==> src/rtl/logic_unit_arbiter_if.sv <==
// Request/result bus between four requesters, the shared logic-unit arbiter and the result consumer.
interface logic_unit_arbiter_if #(
  parameter int unsigned WIDTH = 4
);
  logic [3:0]         req;
  logic [7:0]         op_flat;
  logic [4*WIDTH-1:0] a_flat;
  logic [4*WIDTH-1:0] b_flat;
  logic [3:0]         gnt;
  logic               res_valid;
  logic [1:0]         res_id;
  logic [1:0]         res_op;
  logic [WIDTH-1:0]   res_data;
  logic               res_ready;
  logic [15:0]        ops_done;

  modport master (
    output req, op_flat, a_flat, b_flat, res_ready,
    input  gnt, res_valid, res_id, res_op, res_data, ops_done
  );

  modport slave (
    input  req, op_flat, a_flat, b_flat, res_ready,
    output gnt, res_valid, res_id, res_op, res_data, ops_done
  );
endinterface

==> src/rtl/logic_unit_arbiter.sv <==
// Round-robin arbiter sharing one OR/NOR/XOR/XNOR unit between four requesters,
// with a registered valid/ready result stage and a delivered-result counter.
module logic_unit_arbiter #(
  parameter int unsigned WIDTH = 4
) (
  input logic                 clk,
  input logic                 rst_n,
  logic_unit_arbiter_if.slave bus
);

  logic [1:0]       ptr;
  logic             res_valid;
  logic [1:0]       res_id;
  logic [1:0]       res_op;
  logic [WIDTH-1:0] res_data;
  logic [15:0]      ops_done;

  logic             found;
  logic [1:0]       win;
  logic [1:0]       idx;
  logic             slot_free;
  logic             grant;
  logic [3:0]       gnt_vec;
  logic [1:0]       win_op;
  logic [WIDTH-1:0] win_a;
  logic [WIDTH-1:0] win_b;
  logic [WIDTH-1:0] alu_out;
  logic             deliver;

  always_comb begin
    found = 1'b0;
    win   = '0;
    idx   = '0;
    for (int unsigned k = 0; k < 4; k++) begin
      idx = ptr + 2'(k);
      if (!found && bus.req[idx]) begin
        found = 1'b1;
        win   = idx;
      end
    end
  end

  // Gating with rst_n keeps gnt low for the whole reset, not just after the first edge.
  always_comb begin
    slot_free = !res_valid || bus.res_ready;
    grant     = rst_n && slot_free && found;
    gnt_vec   = grant ? (4'b0001 << win) : '0;
    deliver   = res_valid && bus.res_ready;
  end

  always_comb begin
    win_op = bus.op_flat[{win, 1'b0} +: 2];
    win_a  = bus.a_flat[WIDTH*win +: WIDTH];
    win_b  = bus.b_flat[WIDTH*win +: WIDTH];
    case (win_op)
      2'b00:   alu_out = win_a | win_b;
      2'b01:   alu_out = ~(win_a | win_b);
      2'b10:   alu_out = win_a ^ win_b;
      default: alu_out = ~(win_a ^ win_b);
    endcase
  end

  always_ff @(posedge clk or negedge rst_n) begin
    if (!rst_n) begin
      ptr       <= '0;
      res_valid <= 1'b0;
      res_id    <= '0;
      res_op    <= '0;
      res_data  <= '0;
    end else if (grant) begin
      ptr       <= win + 2'd1;
      res_valid <= 1'b1;
      res_id    <= win;
      res_op    <= win_op;
      res_data  <= alu_out;
    end else if (deliver) begin
      res_valid <= 1'b0;
    end
  end

  always_ff @(posedge clk or negedge rst_n) begin
    if (!rst_n) begin
      ops_done <= '0;
    end else if (deliver) begin
      ops_done <= ops_done + 16'd1;
    end
  end

  assign bus.gnt       = gnt_vec;
  assign bus.res_valid = res_valid;
  assign bus.res_id    = res_id;
  assign bus.res_op    = res_op;
  assign bus.res_data  = res_data;
  assign bus.ops_done  = ops_done;

endmodule

==> src/flat_wrapper.sv <==
// flat-port wrapper written by rule: the top's interface ports become plain ports
module logic_unit_arbiter_flat 
#(
  parameter int unsigned WIDTH = 4
)
  (clk, rst_n, bus_req, bus_op_flat, bus_a_flat, bus_b_flat, bus_res_ready, bus_gnt, bus_res_valid, bus_res_id, bus_res_op, bus_res_data, bus_ops_done);
  logic_unit_arbiter_if #(.WIDTH(WIDTH)) bus_i ();
  input logic clk;
  input logic rst_n;
  input wire logic [$bits(bus_i.req)-1:0] bus_req;
  input wire logic [$bits(bus_i.op_flat)-1:0] bus_op_flat;
  input wire logic [$bits(bus_i.a_flat)-1:0] bus_a_flat;
  input wire logic [$bits(bus_i.b_flat)-1:0] bus_b_flat;
  input wire logic [$bits(bus_i.res_ready)-1:0] bus_res_ready;
  output wire logic [$bits(bus_i.gnt)-1:0] bus_gnt;
  output wire logic [$bits(bus_i.res_valid)-1:0] bus_res_valid;
  output wire logic [$bits(bus_i.res_id)-1:0] bus_res_id;
  output wire logic [$bits(bus_i.res_op)-1:0] bus_res_op;
  output wire logic [$bits(bus_i.res_data)-1:0] bus_res_data;
  output wire logic [$bits(bus_i.ops_done)-1:0] bus_ops_done;
  assign bus_i.req = bus_req;
  assign bus_i.op_flat = bus_op_flat;
  assign bus_i.a_flat = bus_a_flat;
  assign bus_i.b_flat = bus_b_flat;
  assign bus_i.res_ready = bus_res_ready;
  assign bus_gnt = bus_i.gnt;
  assign bus_res_valid = bus_i.res_valid;
  assign bus_res_id = bus_i.res_id;
  assign bus_res_op = bus_i.res_op;
  assign bus_res_data = bus_i.res_data;
  assign bus_ops_done = bus_i.ops_done;
  logic_unit_arbiter #(.WIDTH(WIDTH)) u_core (.clk(clk), .rst_n(rst_n), .bus(bus_i));
endmodule
==> config.mk <==
export PLATFORM = ihp-sg13g2
export DESIGN_NAME = logic_unit_arbiter_flat
export DESIGN_NICKNAME = d
export VERILOG_FILES = /design/src/rtl/logic_unit_arbiter_if.sv /design/src/rtl/logic_unit_arbiter.sv /design/src/flat_wrapper.sv
export SDC_FILE = /design/constraint.sdc
export NUM_CORES = 1
export LEC_CHECK = 0
export CAP_MARGIN = 30
export CELL_PAD_IN_SITES_DETAIL_PLACEMENT = 1
export CELL_PAD_IN_SITES_GLOBAL_PLACEMENT = 2
export CORE_ASPECT_RATIO = 0.7
export CORE_MARGIN = 25
export CORE_UTILIZATION = 35
export DETAILED_ROUTE_END_ITERATION = 16
export DONT_BUFFER_PORTS = 1
export GPL_TIMING_DRIVEN = 0
export PLACE_DENSITY_LB_ADDON = 0.1
export SYNTH_ARGS = -nofsm -noshare
export SYNTH_HDL_FRONTEND = slang
export SYNTH_SLANG_ARGS = --single-unit
==> constraint.sdc <==
create_clock -name clk -period 1.2 [get_ports clk]
set_input_delay 0.18 -clock clk [delete_from_list [all_inputs] [get_ports clk]]
set_output_delay 0.18 -clock clk [all_outputs]
set_load 0.01 [all_outputs]
==> impl_metrics.yaml, run 1 <==
power_and_ir_drop:
  internal-power_mw: 2.55
  p_sw_frac: 0.256
  p_leak_nw: 267
  combinationalPowerShare: 0.385
  p_sw_uw: 876
  pwr_density_cell_nw_per_um2: 1000
  pwr-share-clk: 0.109
  peakVddDrop_v: 0.0102
  p_seq_frac: 0.506
global_route:
  grt_pass1_wl_mm: 10.3
  antenna_found_initial: 0
  grt_pass1_vias: 1298
  grt_max_degree: 30
  gr-total-overflow: 0
  grt_use_total: 0.0490
detailed_routing:
  drt_iter0_drc: 47
  drtAntennaViolNets: 0
  vias: 1176
  wl_per_cell_um: 38.9
  wl_mm: 7.05
  dr.pass1.iters: 4
  viasPerCell: 6.50
  route.detailed.drc: 0
critical_path:
  crit_arrival_ns: 1.45
  slowest_stage: "dfrbpq_2"
  worstPathCellList: "and4_2, and4_2, and2_2, and3_2, and3_2, nand3_1, xnor2_1"
  critPathLaunchType: "flop"
  critPathMaxStageDelay_ns: 0.23
  r2r-start: "u_core.bus.res_valid"
  end_kind: "flop"
  path_class: "reg2reg"
  crit_fanout: 5
  crit_start: "u_core.bus.res_valid"
  cp.required_ns: 1.28
logic_synthesis:
  ys_seq_elements: 27
  seq_area_frac_synth: 0.482
  syn-num-nets: 186
  yosys_warnings: 1
  yosysUniqueCellTypes: 28
  synthCells: 139
  avgSynthCellArea_um2: 19.8
  netlist_area_um2: 2750
  synth_top_flop_cell: "dfrbpq_1"
placed_design:
  port_buffers: 0
  hpwl_mm: 5.54
  pre_cts_ws_ns: -0.439
  gp_congestion: 0.569
clock_tree:
  h-tree-depth: 2
  clk_latency_ns: 0.20
  clk_path_buf_depth: 2
  cts_buffers: 5
  clock-sinks: 27
  tritoncts: "done"
  path_clk_slew_ns: 0.06
  root_buffer: "buf_4"
sta:
  finalWorstSetupSlack_ns: -0.171
  final_hold_viol_count: 0
  holdWs_ns: 0.0774
  fin_crit_ns: 1.37
  fin_crit_sh: 1.14
  slew_headroom: 0.926
  drv_slew: 0
  rsz0062_at_grt: "yes"
  drv_fanout: 0
  max_freq_mhz: 729
  tightest_slew_ns: 0.186
  skew_ns: 0.0103
  setup_viol: 14
floorplan:
  start_util: 0.364
  tapCellCount: 0
  rows: 19
  core_um2: 7550
  die_w_um: 156
  io_pins: 76
  fp.dieArea_um2: 19300
  die_height_um: 124
job:
  maxCapViolCount: 0
finish:
  antenna_cells: 0
  n_fill_cell: 497
  regArea_um2: 1330
  finalNetCount: 227
  area_delta_synth_final_pct: 24.2
  multi_input_area_um2: 1390
  drive_gt1_frac: 0.249
worst_hold_path:
  hold_path_class: "in2async"
run_status:
  status: "complete, but fails checks"
  violations: "negative setup slack"
[registers in the layout, indices dropped and copies added (netlist names)]
signal                cells
u_core.bus.ops_done      16
u_core.bus.res_data       4
u_core.bus.res_id         2
u_core.bus.res_op         2
u_core.ptr                2
u_core.bus.res_valid      1
[repair_timing]
action	4_1_cts	5_1_grt
hold buffers	0	0
gates resized for setup	28	19
pin swaps	5	15
endpoints found under the setup margin	18	17
setup buffers	14	16
[cell type report]
class,instances,share of cell area
timing repair buffer,34,0.129
multi-input combinational,100,0.407
clock buffer,7,0.0255
inverter,6,0.0101
clock inverter,1,0.00160
sequential,27,0.390
buffer,6,0.0367
[cells by family (layout without fill, tap and decap cells)]
kind of cell / count (synthesis) / in the layout / synth area share
compound gates: 16 / 16 / 0.0580
buf+inv: 12 / 54 / 0.0324
simple gates: 56 / 56 / 0.193
flops: 27 / 27 / 0.482
mux: 11 / 11 / 0.145
xor+xnor: 17 / 17 / 0.0898
[routing by layer]
layer,track usage,up-vias,routed length (um)
Metal2,0.120,542,3860
Metal4,0,2,46
Metal3,0.0799,13,3140
Metal5,0,-,7
Metal1,-,619,-
[cell usage after synthesis (all sizes together) (3+ instances only)]
cell type,number,area [um2]
nor2,7,50.8
dfrbpq,27,1320
xor2,6,87.1
nand3,13,118
xnor2,11,160
buf,6,56.2
inv,6,32.7
nand2,12,87.1
o21ai,7,63.5
a22oi,6,65.1
nand4,4,43.5
nand3b,4,50.8
mux4,10,381
nand2b,4,36.3
and4,3,47.2
[per-stage QoR]
stage	setup TNS (ns)	utilization	std cells	power (mW)	cell area (um2)
final	-1.65	0.452	181	3.43	3410
after detailed placement	-4.22	0.374	144	2.67	2820
after global routing	-2.95	0.452	181	3.61	3410
after floorplan	-0.283	-	139	2.44	2790
after global placement	-1.54	0.369	139	2.60	2790
after CTS	-2.00	0.421	166	3.25	3180
[worst max-delay path, delay by kind of cell (launching register included)]
| family | cells | cell delay [ns] |
|---|---|---|
| flip-flops | 1 | 0.23 |
| XOR/XNOR | 1 | 0.11 |
| AND/OR/NAND/NOR | 6 | 0.94 |
[path summary, 6_finish.rpt]
kind / to / slack (ns) / depth (start not counted)
setup / recovery: u_core.bus.ops_done[15] / -0.17 / 7
hold / removal: u_core.bus.res_id[0] / 0.08 / 0
setup reg to reg: u_core.bus.ops_done[15] / -0.17 / 7
hold reg to reg: u_core.ptr[0] / 0.30 / 2
max in group asynchronous: u_core.bus.res_valid / 1.09 / 0
min in group clk: u_core.bus.ops_done[0] / 0.11 / 2
[placed cells by master (no fill, tap or decap)]
cell type,count
nor2_1,1
nand2_2,3
a21o_1,1
buf_16,4
and2_1,1
a21oi_1,2
nand4_1,4
a22oi_1,6
buf_2,3
buf_4,10
nand2b_1,3
xnor2_1,11
xor2_1,6
mux2_1,1
and2_2,1
nor2b_2,1
inv_2,1
nor4_1,1
or2_1,1
and3_2,2
inv_1,6
dfrbpq_1,23
buf_8,5
nor2_2,6
mux4_1,10
nand3b_1,4
nor3_2,2
and4_2,2
nand2_1,9
nand2b_2,1
buf_1,25
o21ai_1,7
and4_1,1
nand3_1,13
dfrbpq_2,4
[power by group through the flow]
stage | registers, mW | logic (mW) | clock network [mW]
after floorplan | 1.68 | 0.755 | 0
after global placement | 1.76 | 0.844 | 0
after detailed placement | 1.77 | 0.905 | 0
after CTS | 1.76 | 1.10 | 0.389
after global routing | 1.77 | 1.41 | 0.421
final | 1.73 | 1.32 | 0.373
(Power assumes the default switching activity.)
==> inputs of run 2 (changes only) <==
==> constraint.sdc (replaced) <==
create_clock -name clk -period 1.2 [get_ports clk]
set_input_delay 0.24 -clock clk [delete_from_list [all_inputs] [get_ports clk]]
set_output_delay 0.24 -clock clk [all_outputs]
set_load 0.01 [all_outputs]
==> impl_metrics.yaml, run 2 (synthesis gave the netlist of run 1 again) <==
sta:
  rsz0062_at_grt: "yes"
  finalWorstSetupSlack_ns: -0.279
  final_hold_viol_count: 0
  drv_fanout: 0
  fin_crit_sh: 1.23
  holdWs_ns: 0.144
  fin_crit_ns: 1.48
  skew_ns: 0.00267
  setup_viol: 14
  slew_headroom: 0.917
  tightest_slew_ns: 0.207
  max_freq_mhz: 676
  drv_slew: 0
detailed_routing:
  vias: 1198
  viasPerCell: 6.81
  wl_per_cell_um: 40.3
  route.detailed.drc: 0
  route.metal4.wl_um: 34
  drt_iter0_drc: 70
  drtAntennaViolNets: 0
  wl_mm: 7.09
  routed-wl-metal3_mm: 3.27
  top_layer: "Metal4"
  dr.pass1.iters: 4
  metal2_length_mm: 3.79
clock_tree:
  cts_buffers: 5
  h-tree-depth: 2
  clk_latency_ns: 0.19
  clock-sinks: 27
  tritoncts: "done"
  cts_hold_buf: 0
  path_clk_slew_ns: 0.05
  clk_path_buf_depth: 2
  root_buffer: "buf_4"
worst_hold_path:
  hold_path_class: "in2async"
global_route:
  gr-total-overflow: 0
  grt_pass1_vias: 1282
  grt_pass1_wl_mm: 10.1
  grt_use_total: 0.0489
  grt_max_degree: 30
  antenna_found_initial: 0
job:
  maxCapViolCount: 0
finish:
  largest_reg_flops: 16
  n_fill_cell: 484
  final_cell_mix: "dfrbpq_1, buf_1, nand3_1"
  antenna_cells: 0
  finalNetCount: 222
  drive_gt1_frac: 0.267
  regMostFlops: "u_core.bus.ops_done"
  top_regs: "u_core.bus.ops_done (16), u_core.bus.res_data (4)"
  area_delta_synth_final_pct: 25.4
  final_common_cell: "dfrbpq_1"
floorplan:
  die_height_um: 124
  tapCellCount: 0
  rows: 19
  fp.dieArea_um2: 19300
  start_util: 0.364
  die_w_um: 156
  io_pins: 76
  core_um2: 7550
power_and_ir_drop:
  p_leak_nw: 269
  pwr_density_cell_nw_per_um2: 1020
  peakVddDrop_v: 0.00603
  total_power_mw: 3.50
placed_design:
  gp_congestion: 0.583
  hpwl_mm: 5.55
  port_buffers: 0
run_status:
  status: "complete, but fails checks"
  violations: "negative setup slack"
critical_path:
  path_class: "reg2reg"
  crit_arrival_ns: 1.55
  crit_fanout: 3
  critPathLaunchType: "flop"
  cp.required_ns: 1.27
  end_kind: "flop"
-- run 2: area by class of cell --
class	instances	area, um2	area share
flip-flops and latches	27	1330	0.387
repair buffers	29	463	0.134
inverters	6	36.3	0.0105
clock inverters	1	5.44	0.00158
clock buffers	7	87.1	0.0253
plain buffers	6	131	0.0379
multi-input cells	100	1390	0.404
-- run 2: timing repair --
item,in CTS,in global routing
pin swaps,7,13
setup endpoints to repair,18,17
setup buffers,21,11
resized for setup,36,12
gates cloned,0,0
-- run 2: power by group --
group | internal, mW | total (mW) | switching (mW)
Clock | 0.175 | 0.366 | 0.190
Sequential | 1.55 | 1.75 | 0.200
Combinational | 0.897 | 1.39 | 0.492
-- run 2: routing by layer --
metal   up-vias  global-route usage
Metal1      607                   -
Metal2      577               0.119
Metal3       14              0.0808
Metal4        0                   0
Metal5        -                   0
-- run 2: critical path, cell delays in order (launching register included) --
cell and delay (ns):
dfrbpq_2 0.20, nand2b_1 0.09, and2_1 0.09, a22oi_1 0.17
buf_8 0.14, buf_16 0.07, buf_16 0.07, buf_16 0.07
mux4_1 0.25, nor2_2 0.07, nand3b_1 0.08, nand3_1 0.07
-- run 2: per-stage QoR --
step	area (um2)	utilization	std cells	TNS (ns)	worst slack (ns)
CTS	3340	0.442	171	-2.93	-0.297
global placement	2820	0.373	139	-2.88	-0.269
finish	3440	0.456	176	-2.65	-0.279
detailed placement	2850	0.378	144	-5.73	-0.530
floorplan	2820	-	139	-0.471	-0.172
global route	3440	0.456	176	-4.12	-0.395
-- run 2: path summary, 6_finish.rpt --
check	start	to	slack [ns]	cells past startpoint
worst max-delay path	u_core.ptr[0]	u_core.bus.res_data[0]	-0.28	11
worst min register to register	u_core.bus.ops_done[15]	u_core.bus.ops_done[15]	0.31	1
min in group clk	rst_n	u_core.bus.res_valid	0.17	2
worst max register to register	u_core.ptr[0]	u_core.bus.res_data[0]	-0.28	11
worst min-delay path	rst_n	u_core.bus.ops_done[8]	0.14	0
max in group asynchronous	rst_n	u_core.bus.ops_done[11]	1.02	0
